[config.mk]
export PLATFORM = asap7
export DESIGN_NAME = birds_up_ip
export DESIGN_NICKNAME = d
export VERILOG_FILES = /design/src/rtl/birds_up_ip.sv
export SDC_FILE = /design/constraint.sdc
export NUM_CORES = 1
export LEC_CHECK = 0
export BUFFER_PORTS_ARGS = -buffer_cell BUFx2_ASAP7_75t_R
export CAP_MARGIN = 20
export CORE_MARGIN = 1.5
export CORE_UTILIZATION = 42
export CORNER = BC
export DETAILED_ROUTE_END_ITERATION = 10
export GPL_ROUTABILITY_DRIVEN = 0
export MAX_ROUTING_LAYER = M5
export PLACE_DENSITY = 0.85
export SYNTH_ARGS = -nofsm -noshare
export SYNTH_HDL_FRONTEND = slang
export SYNTH_SLANG_ARGS = --single-unit
[constraint.sdc]
# times in ps, capacitances in fF
create_clock -name clka -period 125 [get_ports clka]
set_input_delay 12.5 -clock clka [delete_from_list [all_inputs] [get_ports clka]]
set_output_delay 12.5 -clock clka [all_outputs]
set_load 1 [all_outputs]
[src/rtl/birds_up_ip.sv]
// birds_up_ip -- read-only bird sprite memory for the Chrome-Dino renderer.
//
// Holds one 56x64 frame of 12-bit bbbb_gggg_rrrr pixels. The frame is
// chosen at elaboration time: FRAME=0 gives wings up, FRAME=1 gives wings
// down. Pixels come from fixed decode logic rather than an init file.
// The output is registered, so a read has one cycle of latency.
//
// Parameters:
//   FRAME  - 0 = wings up, 1 = wings down
//   HEIGHT - sprite rows (default 56)
//   LENGTH - sprite columns (default 64, must be a power of two)
//
// Ports:
//   clka  - clock; all state changes on the rising edge
//   rsta  - synchronous active-high reset; forces douta to 12'hFFF
//   addra - pixel address, row*LENGTH + col (full 16 bits decoded)
//   douta - registered pixel value
//
// Optional build macro:
//   BIRD_ROM_OUTREG_EN - adds a second output register, making the read
//                        latency 2 cycles. Reset clears both stages.
module birds_up_ip #(
  parameter int FRAME  = 0,
  parameter int HEIGHT = 56,
  parameter int LENGTH = 64
) (
  input  logic        clka,
  input  logic        rsta,
  input  logic [15:0] addra,
  output logic [11:0] douta
);

  localparam int COL_BITS = $clog2(LENGTH);
  localparam int DEPTH    = HEIGHT * LENGTH;

  // The wing is the only region that moves between the two frames.
  localparam int WING_ROW_LO = (FRAME == 0) ? 8 : 36;
  localparam int WING_ROW_HI = WING_ROW_LO + 15;

  localparam logic [11:0] PIX_WHITE = 12'hFFF;
  localparam logic [11:0] PIX_EYE   = 12'h000;
  localparam logic [11:0] PIX_BEAK  = 12'h08F;
  localparam logic [11:0] PIX_GREY  = 12'h555;
  localparam logic [11:0] PIX_WING  = 12'h333;

  function automatic logic in_box(input int r, input int c,
                                  input int r_lo, input int r_hi,
                                  input int c_lo, input int c_hi);
    return (r >= r_lo) && (r <= r_hi) && (c >= c_lo) && (c <= c_hi);
  endfunction

  int          addr_i;
  int          row_i;
  int          col_i;
  logic [11:0] pixel_next;

  // Widen the address before any arithmetic so that out-of-range values
  // are rejected outright instead of aliasing back into the sprite.
  assign addr_i = int'({16'd0, addra});
  assign row_i  = addr_i >> COL_BITS;
  assign col_i  = addr_i & (LENGTH - 1);

  // Region tests are ordered highest priority first.
  always_comb begin
    pixel_next = PIX_WHITE;
    if (addr_i >= DEPTH) begin
      pixel_next = PIX_WHITE;
    end else if (in_box(row_i, col_i, 19, 20, 49, 50)) begin
      pixel_next = PIX_EYE;
    end else if (in_box(row_i, col_i, 20, 23, 56, 63)) begin
      pixel_next = PIX_BEAK;
    end else if (in_box(row_i, col_i, 16, 27, 44, 55)) begin
      pixel_next = PIX_GREY;
    end else if (in_box(row_i, col_i, 24, 35, 8, 51)) begin
      pixel_next = PIX_GREY;
    end else if (in_box(row_i, col_i, WING_ROW_LO, WING_ROW_HI, 20, 35)) begin
      pixel_next = PIX_WING;
    end
  end

  logic [11:0] dout_reg;

  always_ff @(posedge clka) begin
    if (rsta) begin
      dout_reg <= PIX_WHITE;
    end else begin
      dout_reg <= pixel_next;
    end
  end

`ifdef BIRD_ROM_OUTREG_EN
  logic [11:0] dout2_reg;

  always_ff @(posedge clka) begin
    if (rsta) begin
      dout2_reg <= PIX_WHITE;
    end else begin
      dout2_reg <= dout_reg;
    end
  end

  assign douta = dout2_reg;
`else
  assign douta = dout_reg;
`endif

endmodule

Yosys cells after proc, flatten, opt, wreduce, memory -nomap -nowiden
Index checks and enable logic that the tools add are counted.
Operators by class
  magnitude comparators: 20
  mux-type cells: 5
  reduce and logical (&&, ||, !) cells: 16
Operators by type and width (count)
  2-to-1 mux 12 bit: 5
  >= comparator 10 x 5 -> 1 bit, second input constant: 4
  less-or-equal comparator 10 x 5 -> 1 bit, second input constant: 3
  less-or-equal comparator 6 bit, second input constant: 5
  >= comparator 6 bit, second input constant: 3
  >= comparator 16 x 12 -> 1 bit, second input constant: 1
  logical AND 1 bit: 15
  >= comparator 10 x 4 -> 1 bit, second input constant: 1
  less-or-equal comparator 10 x 6 -> 1 bit, second input constant: 1
  >= comparator 6 x 4 -> 1 bit, second input constant: 1
  >= comparator 6 x 5 -> 1 bit, second input constant: 1
  OR reduction 2 bit: 1
Word-level totals
  bits in registers: 12
  bits of input ports: 18
  output and inout port bits: 12

Depth between registers and ports, before layout
Gate-level depths: netlist of run 1.
  depth after elaboration: 9
  gate-level depth with buffers: 5

Least setup slack after synthesis of run 1
OpenSTA, ideal clock, no wires.
  path kind: input port to flip-flop
  start: input port addra[13]
  end: register dout_reg[10], in the netlist douta[10]
  arrival: 131.0 ps
  data required time: 114.9 ps
  path slack: -16.1 ps
  stages: 4
  buffers on the path: 0
  cell sequence: OR4x1 OR4x1 OR4x2 OA211x2
On the way
  word-level cells in the longest chain between the ends: 9
  elaborated cells on any way between the ends: 31
  classes of those cells: order compare: 10; mux: 5; reduce/logical: 16
RTL lines
  from (decl): RTL line 29  | input logic [15:0] addra,
  >= comparator 10 x 4 -> 1 bit / less-or-equal comparator 10 x 5 -> 1 bit (equally long branches): RTL line 49  | return (r >= r_lo) && (r <= r_hi) && (c >= c_lo) && (c <= c_hi);
  logical AND 1 bit (3 in series): RTL line 49
  2-to-1 mux 12 bit: RTL line 76  | end else if (in_box(row_i, col_i, WING_ROW_LO, WING_ROW_HI, 20, 35)) begin
  2-to-1 mux 12 bit: RTL line 74  | end else if (in_box(row_i, col_i, 24, 35, 8, 51)) begin
  2-to-1 mux 12 bit: RTL line 72  | end else if (in_box(row_i, col_i, 16, 27, 44, 55)) begin
  2-to-1 mux 12 bit: RTL line 70  | end else if (in_box(row_i, col_i, 20, 23, 56, 63)) begin
  2-to-1 mux 12 bit: RTL line 68  | end else if (in_box(row_i, col_i, 19, 20, 49, 50)) begin
  to (signal assigned): RTL line 87  | dout_reg <= pixel_next;
  to (decl): RTL line 81  | logic [11:0] dout_reg;
Parallel ways exist; a longest one is shown, timed or not.
A chain may end at the register's enable or synchronous reset.

Worst setup path after layout of run 1
  start: input port addra[15]
  end: register dout_reg[10], in the netlist douta[10]
Same word-level chain as after synthesis.

==> impl_results.md, run 1 <==
- Status: finished, final reports clean
- Setup Crit Path Kind: input pin to flip-flop
- Power Total: 217 µW
- Largest net degree at the start of global routing: 8
- Final core occ: 0.621
- TritonCTS Buffers: 3
- Area of placed instances: 11.8 µm²
- Setup crit start: addra[15]
- Delay-heaviest family, CP: simple AND/OR/NAND/NOR gates
- Fillers: between 100 and 150
- Post-synthesis sequential area ratio: 0.275
- Share of layout cells above drive strength 1: 0.571
- Max_slew headroom: 0.921
- Min-delay src: rsta
- Tcrit/Tclk final: 0.965
- Die ar.: 56.2 µm²
- Crit-path max FO: 5
- Drt initial violations: 29
- TritonCTS clock tree: built
- Critical Path, Cell by Cell: BUFx2 > OR4x1 > OR4x1 > OR4x2 > OA211x2
- Critical Path Start Type: input pin
- Max reg flops: 8
- Nets: roughly 130
- Die H: ~7.5 µm
- Routed wire length: roughly 160 µm
- Final Hold Viols: 0
- CP max stage delay: ~35 ps
- Ports: 30
- Commonest non-fill, non-tap cell in the layout: BUFx2
- Worst Max-Slew Pin Slew: approximately 25 ps
- Htree depth: 1
- FP Rows: 16
- Slew Limit Fails: 0
- Mapped Cells: slightly above 70
- Synthesized Nets: 89
- Total congestion overflow: 0
- Drc violations: 0
- Netlist cell types: 23
- Routed len/inst: between 1 and 1.5 µm
- Root Driver: BUFx2
- Setup crit end kind: flip-flop
- Setup TNS: 0 ps
- Worst path most repeated cell: OR4x1
- Final setup fails: 0
- Port bufs: 29
- ANT cells: 0
- Clk slew on worst S/H paths: around 10 ps
- Static Leak: 0.00818 µW
- Via density: 5.09
- Post-route cell area: ~12 µm²
- CORE AREA: between 15 and 20 µm²
- Syn Area/Cell: 0.120 µm²
- Crit path buf inv count: 1
- PD cells: about 18,000 nW/µm²
- Synth-to-Final Area Change: 41.7%
- Critical-path top delay cell: OR4x1
- First-pass DRT Iterations: 2
- Post-CTS sizing: 0
- Vias in the first global route: 719
- Worst EP required: roughly 150 ps
- Via count: around 700
- Most frequent cells in the layout: 32 x BUFx2, 12 x INVx1, 8 x DFFHQNx1, 7 x BUFx3, 6 x AO21x1
- RSZ-0062 raised after global routing: false
- Yosys reg bits: 8
- Peak supply drop: around 5.4 mV
- Clock Sinks: 8
- Die W: 7.49 µm
- Initial core utilization: 0.438
- Hold Slack: around 21 ps
- Postcts setup bufs: 0
- Hold Buf Count CTS: 0
- First-pass GRT wire length: roughly 290 µm
- Highest Clock Rate: between 8 and 9 GHz
- Max-cap check violation count: 0
- Clock Path Buffers: 2
- Final ANT Viol Nets: 0
- Period minus WS final: around 120 ps
- Dpl hpwl: around 150 µm
- Worst EP arrival: around 140 ps
- GRT Util Overall: 0.0519
- Yosys warns: 1
- Post-Syn Area: around 8.5 µm²
- Tightest Hold Check Type: input pin to flip-flop
through the flow:
step	setup slack (ps)	cells
2_1_floorplan	-12.3	71
3_3_place_gp	-26.6	134
3_5_place_dp	-29.4	134
4_1_cts	5.35	137
5_1_grt	3.88	137
6_report	4.41	137
worst paths after layout:
check,endpoint,slack (ps),cells after the start
worst max-delay path,douta[10],4,5
worst min-delay path,douta[1],21,4
worst min-delay path, cell delays in order:
cell    delay [ps]
BUFx2           11
AO31x2          10
BUFx3           12
AO21x1          12
area by class of cell:
cell class | instances | area [µm²] | area share
repair buffers | 39 | 3.16 | 0.263
multi-input cells | 43 | 4.86 | 0.404
inverters | 12 | 0.525 | 0.0436
flip-flops and latches | 8 | 2.33 | 0.194
clock buffers | 3 | 0.219 | 0.0182
well taps | 32 | 0.933 | 0.0776
synth_stat cells, drive strengths merged:
cell type	n	share of area
DFFHQN	8	0.27
AND2	3	0.031
INV	12	0.062
AOI21	2	0.027
OR4	7	0.088
OA21	1	0.012
AO211	1	0.027
OR2	4	0.048
AO221	1	0.017
AO21	6	0.062
AO31	2	0.055
BUF	8	0.091
NAND2	1	0.010
OR3	5	0.052
NAND3	1	0.019
OR5	1	0.014
XNOR2	2	0.038
OA211	3	0.041
NOR2	3	0.031
report_power, final:
part,switching (µW),internal (µW),total (µW)
clock network,29.5,32.0,61.5
registers,0.0770,97.0,97.1
logic,25.4,33.1,58.5
metal layers:
| metal | wire [µm] | part of all wire | track usage | vias to the layer above |
|---|---|---|---|---|
| M1 | - | - | - | 308 |
| M3 | 66 | 0.40 | 0.0690 | 41 |
| M6 | 0 | 0 | - | 0 |
| M2 | 67 | 0.41 | 0.0797 | 337 |
| M4 | 15 | 0.092 | 0.0232 | 11 |
| M7 | 0 | 0 | - | - |
| M5 | 14 | 0.086 | 0.0258 | 0 |
logic make-up (layout without fill, tap and decap cells):
family | after synthesis | after routing | synth area share
buf+inv | 20 | 54 | 0.153
simple gates | 25 | 25 | 0.292
xor+xnor | 2 | 2 | 0.0378
compound gates | 16 | 16 | 0.242
flops | 8 | 8 | 0.275
Power figures use the tool's default switching activity.
==> run 2, diff against run 1 <==
- HOLD_SLACK_MARGIN: default -> 5.0
- SETUP_SLACK_MARGIN: default -> 20.0
==> run 2 against run 1 <==
Compared with the run above: total power up 1.2%; die area unchanged; first-iteration DRC count decreased by 66%; sequential share of layout area down 0.44 points; non-clock buffer count is 1 higher; hold slack improved by 0.46 ps; final area grew 2.3%; flip-flop and latch count stayed put; clock power shrank 0.7%; utilization grew 1.4 points; critical endpoint unchanged; largest cell class unchanged; largest power group unchanged.
==> impl_results.md, run 2 (synthesized netlist as in run 1, its figures left out) <==
- Routed wire length: 171 µm (+4.9%)
- Drc violations: 0 (unchanged)
- Sw frac: 0.249 (-0.00431)
- Commonest non-fill, non-tap cell in the layout: BUFx2
- ANT cells: 0 (unchanged)
- Setup TNS: 0 ps (unchanged)
- Die H: 7.49 µm (unchanged)
- Tightest Hold Check Type: input pin to flip-flop
- Drt initial violations: 10 (-66%)
- Max-cap check violation count: 0 (unchanged)
- Dpl hpwl: 159 µm (+3.4%)
- Period minus WS final: 116 ps (-4.10 ps)
- Worst EP arrival: 140 ps (-5 ps)
- Final core occ: 0.636 (+0.0143)
- GRT Util Overall: 0.0516 (-0.000317)
- Final setup fails: 0 (unchanged)
- PD cells: 17,800 nW/µm² (-1.1%)
- Clock Sinks: 8 (unchanged)
- Port bufs: 29 (unchanged)
- FP Rows: 16 (unchanged)
- CORE AREA: 19.4 µm² (unchanged)
- Internal power: 165 µW (+1.8%)
- Nets: 126 (+0.80%)
- Vias in the first global route: 742 (+3.2%)
- Post-route cell area: 12.3 µm² (+2.3%)
- TritonCTS clock tree: built
- Slew Limit Fails: 0 (unchanged)
- Critical Path Start Type: input pin
- Tcrit/Tclk final: 0.932 (-0.0328)
- RSZ-0062 raised after global routing: true
- Worst Max-Slew Pin Slew: 22.0 ps (-3.35 ps)
- Area of placed instances: 11.8 µm² (-0.49%)
- Static Leak: 0.00855 µW (+4.6%)
- Highest Clock Rate: 8.58 GHz (+3.5%)
- Root Driver: BUFx2
- P_sw: 54.7 µW (-0.53%)
- Pre-CTS WS: -28.5 ps (+0.809 ps)
- Crit-path max FO: 4 (-1)
- Fillers: 121 (unchanged)
- Die ar.: 56.2 µm² (unchanged)
- Worst EP required: 148 ps (about the same)
- Clk slew on worst S/H paths: 10 ps (about the same)
- Final ANT Viol Nets: 0 (unchanged)
- TritonCTS Buffers: 3 (unchanged)
- Clk pwr share: 0.278 (-0.005)
- Max_slew headroom: 0.931 (+0.0105)
- Sequential Power Share: 0.442 (-0.005)
- Status: finished, final reports clean
- Hold Crit Depth: 4 (unchanged)
- First-pass DRT Iterations: 2 (unchanged)
- Peak supply drop: 5.01 mV (-6.5%)
- Most frequent cells in the layout: 27 x BUFx2, 12 x INVx1, 11 x BUFx3, 8 x DFFHQNx1, 6 x AO21x1
- Critical Path, Cell by Cell: BUFx6f > OR4x1 > OR4x1 > OR4x2 > OA211x2
- Total congestion overflow: 0 (unchanged)
- Share of layout cells above drive strength 1: 0.575 (+0.00404)
- Comb pwr share: 0.280 (+0.011)
- Routed len/inst: 1.24 µm (+4.1%)
- Largest net degree at the start of global routing: 8 (unchanged)
- Setup crit end kind: flip-flop
- Final Hold Viols: 0 (unchanged)
- Ports: 30 (unchanged)
- Via count: 703 (+0.86%)
- Critical-path top delay cell: OR4x2
- Synth-to-Final Area Change: 45.0%
- Setup Crit Path Kind: input pin to flip-flop
- First-pass GRT wire length: 291 µm (+0.34%)
- CP max stage delay: 33 ps (-2 ps)
- Via density: 5.09 (+0.13%)
- Clock Path Buffers: 2 (unchanged)
- Htree depth: 1 (unchanged)
- Power Total: 220 µW (+1.2%)
- Max reg flops: 8 (unchanged)
- Initial core utilization: 0.438 (unchanged)
- Worst path most repeated cell: OR4x1
- Die W: 7.49 µm (unchanged)
- Hold Buf Count CTS: 0 (unchanged)
- Setup ws final: 8.51 ps (+4.10 ps)
==> run 2: cell types whose count changed in the layout (fill, tap and decap cells not counted) <==
cell / change
BUFx3: +4
BUFx6f: +2
BUFx2: -5
==> run 2: routing by layer <==
layer	vias up	track usage	routed length (µm)
M7	-	-	0
M5	0	0.0243	13
M2	341	0.0734	63
M4	12	0.0246	19
M1	310	-	-
M6	0	-	0
M3	40	0.0734	74
==> run 2: final cells by class <==
| cell class | instances | area (µm²) | share of cell area |
|---|---|---|---|
| repair buffers | 40 | 3.44 | 0.280 |
| well taps | 32 | 0.933 | 0.0758 |
| flip-flops and latches | 8 | 2.33 | 0.190 |
| clock buffers | 3 | 0.219 | 0.0178 |
| inverters | 12 | 0.525 | 0.0427 |
| multi-input cells | 43 | 4.86 | 0.395 |
==> run 2: critical path, delay by kind of cell <==
kind	cells	cell delay, ps
buffers and inverters	1	9
AOI/OAI and AO/OA	1	22
and+or+nand+nor	3	96
==> run 2: per-stage QoR <==
step / std cells / hold slack (ps)
2_1_floorplan: 71 / 24.9
3_3_place_gp: 134 / 50.5
3_5_place_dp: 134 / 51.2
4_1_cts: 138 / 21.5
5_1_grt: 138 / 21.3
6_report: 138 / 21.8
==> run 2: path summary, 6_finish.rpt <==
path,from,to,slack [ps]
worst max-delay path,addra[15],douta[10],9
worst min-delay path,rsta,douta[1],22
==> run 2: what timing repair did <==
action,in CTS,in global routing
gates resized for setup,8,3
pin swaps,6,5
setup buffers,1,0
endpoints found under the setup margin,6,6
==> run 2: power groups by stage <==
stage,Clock (µW),Combinational (µW),Sequential [µW]
6_report,61.1,61.5,97.1
5_1_grt,66.8,63.7,96.9
4_1_cts,62.1,60.6,97.0
3_5_place_dp,0,57.8,100
3_3_place_gp,0,56.9,100
2_1_floorplan,0,37.0,100
==> run 3, diff against run 2 <==
- ABC_AREA: default -> 1
- CORE_UTILIZATION: 42 -> 43
- PLACE_DENSITY: 0.85 -> 0.86
==> run 3 against run 2 <==
Compared with the run above: sequential power is 0.5% lower; flip-flop and latch count stayed put; wire length is 2.3% higher; die area is 3.3% higher; via count is 1.7% lower; total power is 1.4% higher; worst setup slack better by 13 ps; first-iteration DRC count is 60% lower; sequential share of layout area is 1.6 points lower.
==> impl_results.md, run 3 <==
- Synth area leaders: DFFHQNx1 25%, NOR2x1 11%, INVx1 8.6%
- Highest Clock Rate: 9.66 GHz (+13%)
- Peak supply drop: 4.46 mV (-11%)
- Die W: 7.62 µm (+1.7%)
- Levels on crit path: 7 (+2)
- Final setup fails: 0 (unchanged)
- Setup ws final: 21.5 ps (+13.0 ps)
- Internal power: 160 µW (-2.9%)
- Critical-path top delay cell: OR3x2
- P_sw: 62.5 µW (+14%)
- Top-count cell post-synth: INVx1
- Die H: 7.62 µm (+1.7%)
- Final Hold Viols: 0 (unchanged)
- Setup crit end kind: flip-flop
- Non-Filler Instances: 153 (+11%)
- Via density: 4.52 (-11%)
- Yosys reg bits: 8 (unchanged)
- Crit path buf inv count: 2 (+1)
- Critical Path Start Type: input pin
- Dpl hpwl: 177 µm (+11%)
- Post-synthesis sequential area ratio: 0.254 (-0.0205)
- Tcrit/Tclk final: 0.828 (-0.104)
- Tightest Hold Check Type: input pin to flip-flop
- Sw frac: 0.281 (+0.0320)
- Status: finished, final reports clean
- Synth Flop Type: DFFHQNx1
- Initial core utilization: 0.463 (+0.0242)
- Most frequent cells in the layout: 31 x BUFx2, 16 x INVx1, 10 x NOR2x1, 10 x BUFx3, 8 x DFFHQNx1
- Fillers: 113 (-6.6%)
- Worst Max-Slew Pin Slew: 28.2 ps (+6.22 ps)
- Slew Limit Fails: 0 (unchanged)
- Final ANT Viol Nets: 0 (unchanged)
- Setup Crit Path Kind: input pin to flip-flop
- Clk slew on worst S/H paths: 10 ps (about the same)
- Gr busiest metal: M3
- GR Layer Usage M2: 0.0637 (-0.00976)
- Drt initial violations: 4 (-6)
- Largest net degree at the start of global routing: 7 (-1)
- Delay-heaviest family, CP: simple AND/OR/NAND/NOR gates
- Sequential Power Share: 0.434 (-0.008)
- Period minus WS final: 103 ps (-13.0 ps)
- Drc violations: 0 (unchanged)
- CORE AREA: 19.8 µm² (+2.4%)
- CP max stage delay: 28 ps (-5 ps)
- ANT cells: 0 (unchanged)
- Nets: 141 (+12%)
- Max-cap check violation count: 0 (unchanged)
- Hold Slack: 19.1 ps (-2.65 ps)
- Routed wire length: 175 µm (+2.3%)
- Power Total: 223 µW (+1.4%)
- TritonCTS clock tree: built
- Max_slew headroom: 0.912 (-0.0194)
- Max reg flops: 8 (unchanged)
- Root Driver: BUFx2
- Routed len/inst: 1.14 µm (-7.7%)
- Total congestion overflow: 0 (unchanged)
- Syn Area/Cell: 0.109 µm² (-8.7%)
- Share of layout cells above drive strength 1: 0.554 (-0.0218)
- Mapped Cells: 84 (+18%)
- Static Leak: 0.00913 µW (+6.7%)
- Synth-to-Final Area Change: 46.4%
- GRT Util Overall: 0.0529 (+0.00135)
- GR Util M4: 0.0169 (-0.00768)
- RSZ-0062 raised after global routing: false
- Synthesized Nets: 102 (+15%)
- Via count: 691 (-1.7%)
- Vias in the first global route: 777 (+4.7%)
- Commonest non-fill, non-tap cell in the layout: BUFx2
- Clock Path Buffers: 2 (unchanged)
- GR Util M3: 0.0892 (+0.0158)
- TritonCTS Buffers: 3 (unchanged)
- Postcts setup bufs: 0 (-1)
- Pre-CTS WS: -13.4 ps (+15.1 ps)
- Post-synth top area share: 0.254 (-0.0205)
- Worst EP required: 143 ps (-6 ps)
- First-pass GRT wire length: 297 µm (+2.1%)
- Comb pwr share: 0.290 (+0.010)
- Critical Path, Cell by Cell: BUFx2 > INVx2 > OR3x2 > NAND3x2 > OR2x2 > NAND2x2 > OAI21x1
- Fraction of registers with async set/reset: 0 (unchanged)
- Clock Sinks: 8 (unchanged)
- Die ar.: 58.0 µm² (+3.3%)
- Hold Crit Depth: 5 (+1)
- FP Rows: 16 (unchanged)
- Ports: 30 (unchanged)
- Netlist cell types: 24 (+4.3%)
- Yosys warns: 1 (unchanged)
- First-pass DRT Iterations: 2 (unchanged)
- Port bufs: 29 (unchanged)
- Worst EP arrival: 121 ps (-19 ps)
- Clk pwr share: 0.277 (about the same)
- Post-Syn Area: 9.17 µm² (+8.1%)
- PD cells: 16,600 nW/µm² (-7.1%)
- Area of placed instances: 13.2 µm² (+12%)
- Placed insts: 150 (+12%)
- Htree depth: 1 (unchanged)
- Crit-path max FO: 4 (unchanged)
- Synth top cells by count: 18 x INVx1, 12 x NOR2x1, 8 x DFFHQNx1
- Area leader, netlist: DFFHQNx1
- Post-route cell area: 13.4 µm² (+9.1%)
-- run 3: changes by cell type after synthesis, moves of 4 or more --
cell / change
NAND2x1: +5
NOR2x1: +9
OR4x1: -5
AO21x1: -4
OR3x1: -5
OAI21x1: +4
INVx1: +6
-- run 3: timing repair --
action                                  4_1_cts  5_1_grt
endpoints found under the hold margin         0        0
endpoints found under the setup margin        0        3
hold buffers                                  0        0
resized for setup                             0        2
-- run 3: path summary, 6_finish.rpt --
path | from | end | slack, ps
max | addra[9] | douta[7] | 22
min | rsta | douta[1] | 19
-- run 3: layout make-up --
| class | count | area [µm²] | share of cell area |
|---|---|---|---|
| sequential | 8 | 2.33 | 0.174 |
| inverter | 23 | 1.18 | 0.0879 |
| timing repair buffer | 40 | 3.21 | 0.239 |
| tap | 32 | 0.933 | 0.0695 |
| multi-input combinational | 47 | 5.55 | 0.414 |
| clock buffer | 3 | 0.219 | 0.0163 |
-- run 3: cells by family (layout without fill, tap and decap cells) --
| logic type | count (synthesis) | count (layout) | synth area share |
|---|---|---|---|
| AND/OR/NAND/NOR | 34 | 34 | 0.399 |
| AO/OA/AOI/OAI | 12 | 12 | 0.143 |
| buffers and inverters | 29 | 66 | 0.186 |
| XOR/XNOR | 1 | 1 | 0.0175 |
| flip-flops | 8 | 8 | 0.254 |
-- run 3: metrics by stage --
step / setup TNS (ps) / util
floorplan: 0 / -
global placement: -53.4 / 0.665
detailed placement: -68.5 / 0.665
CTS: 0 / 0.676
global route: 0 / 0.677
finish: 0 / 0.677
-- run 3: power by group through the flow --
| stage | sequential [µW] | clock (µW) | combinational, µW |
|---|---|---|---|
| after global placement | 99.6 | 0 | 63.1 |
| after detailed placement | 99.6 | 0 | 64.4 |
| after global routing | 96.4 | 68.0 | 66.7 |
| final | 96.6 | 61.6 | 64.5 |
| after floorplan | 99.6 | 0 | 38.9 |
| after CTS | 96.6 | 62.5 | 64.4 |
-- run 3: per-layer routing --
metal	vias to the layer above	wire length [µm]
M4	14	16
M6	0	0
M3	33	87
M7	-	0
M5	0	16
M1	319	-
M2	325	54
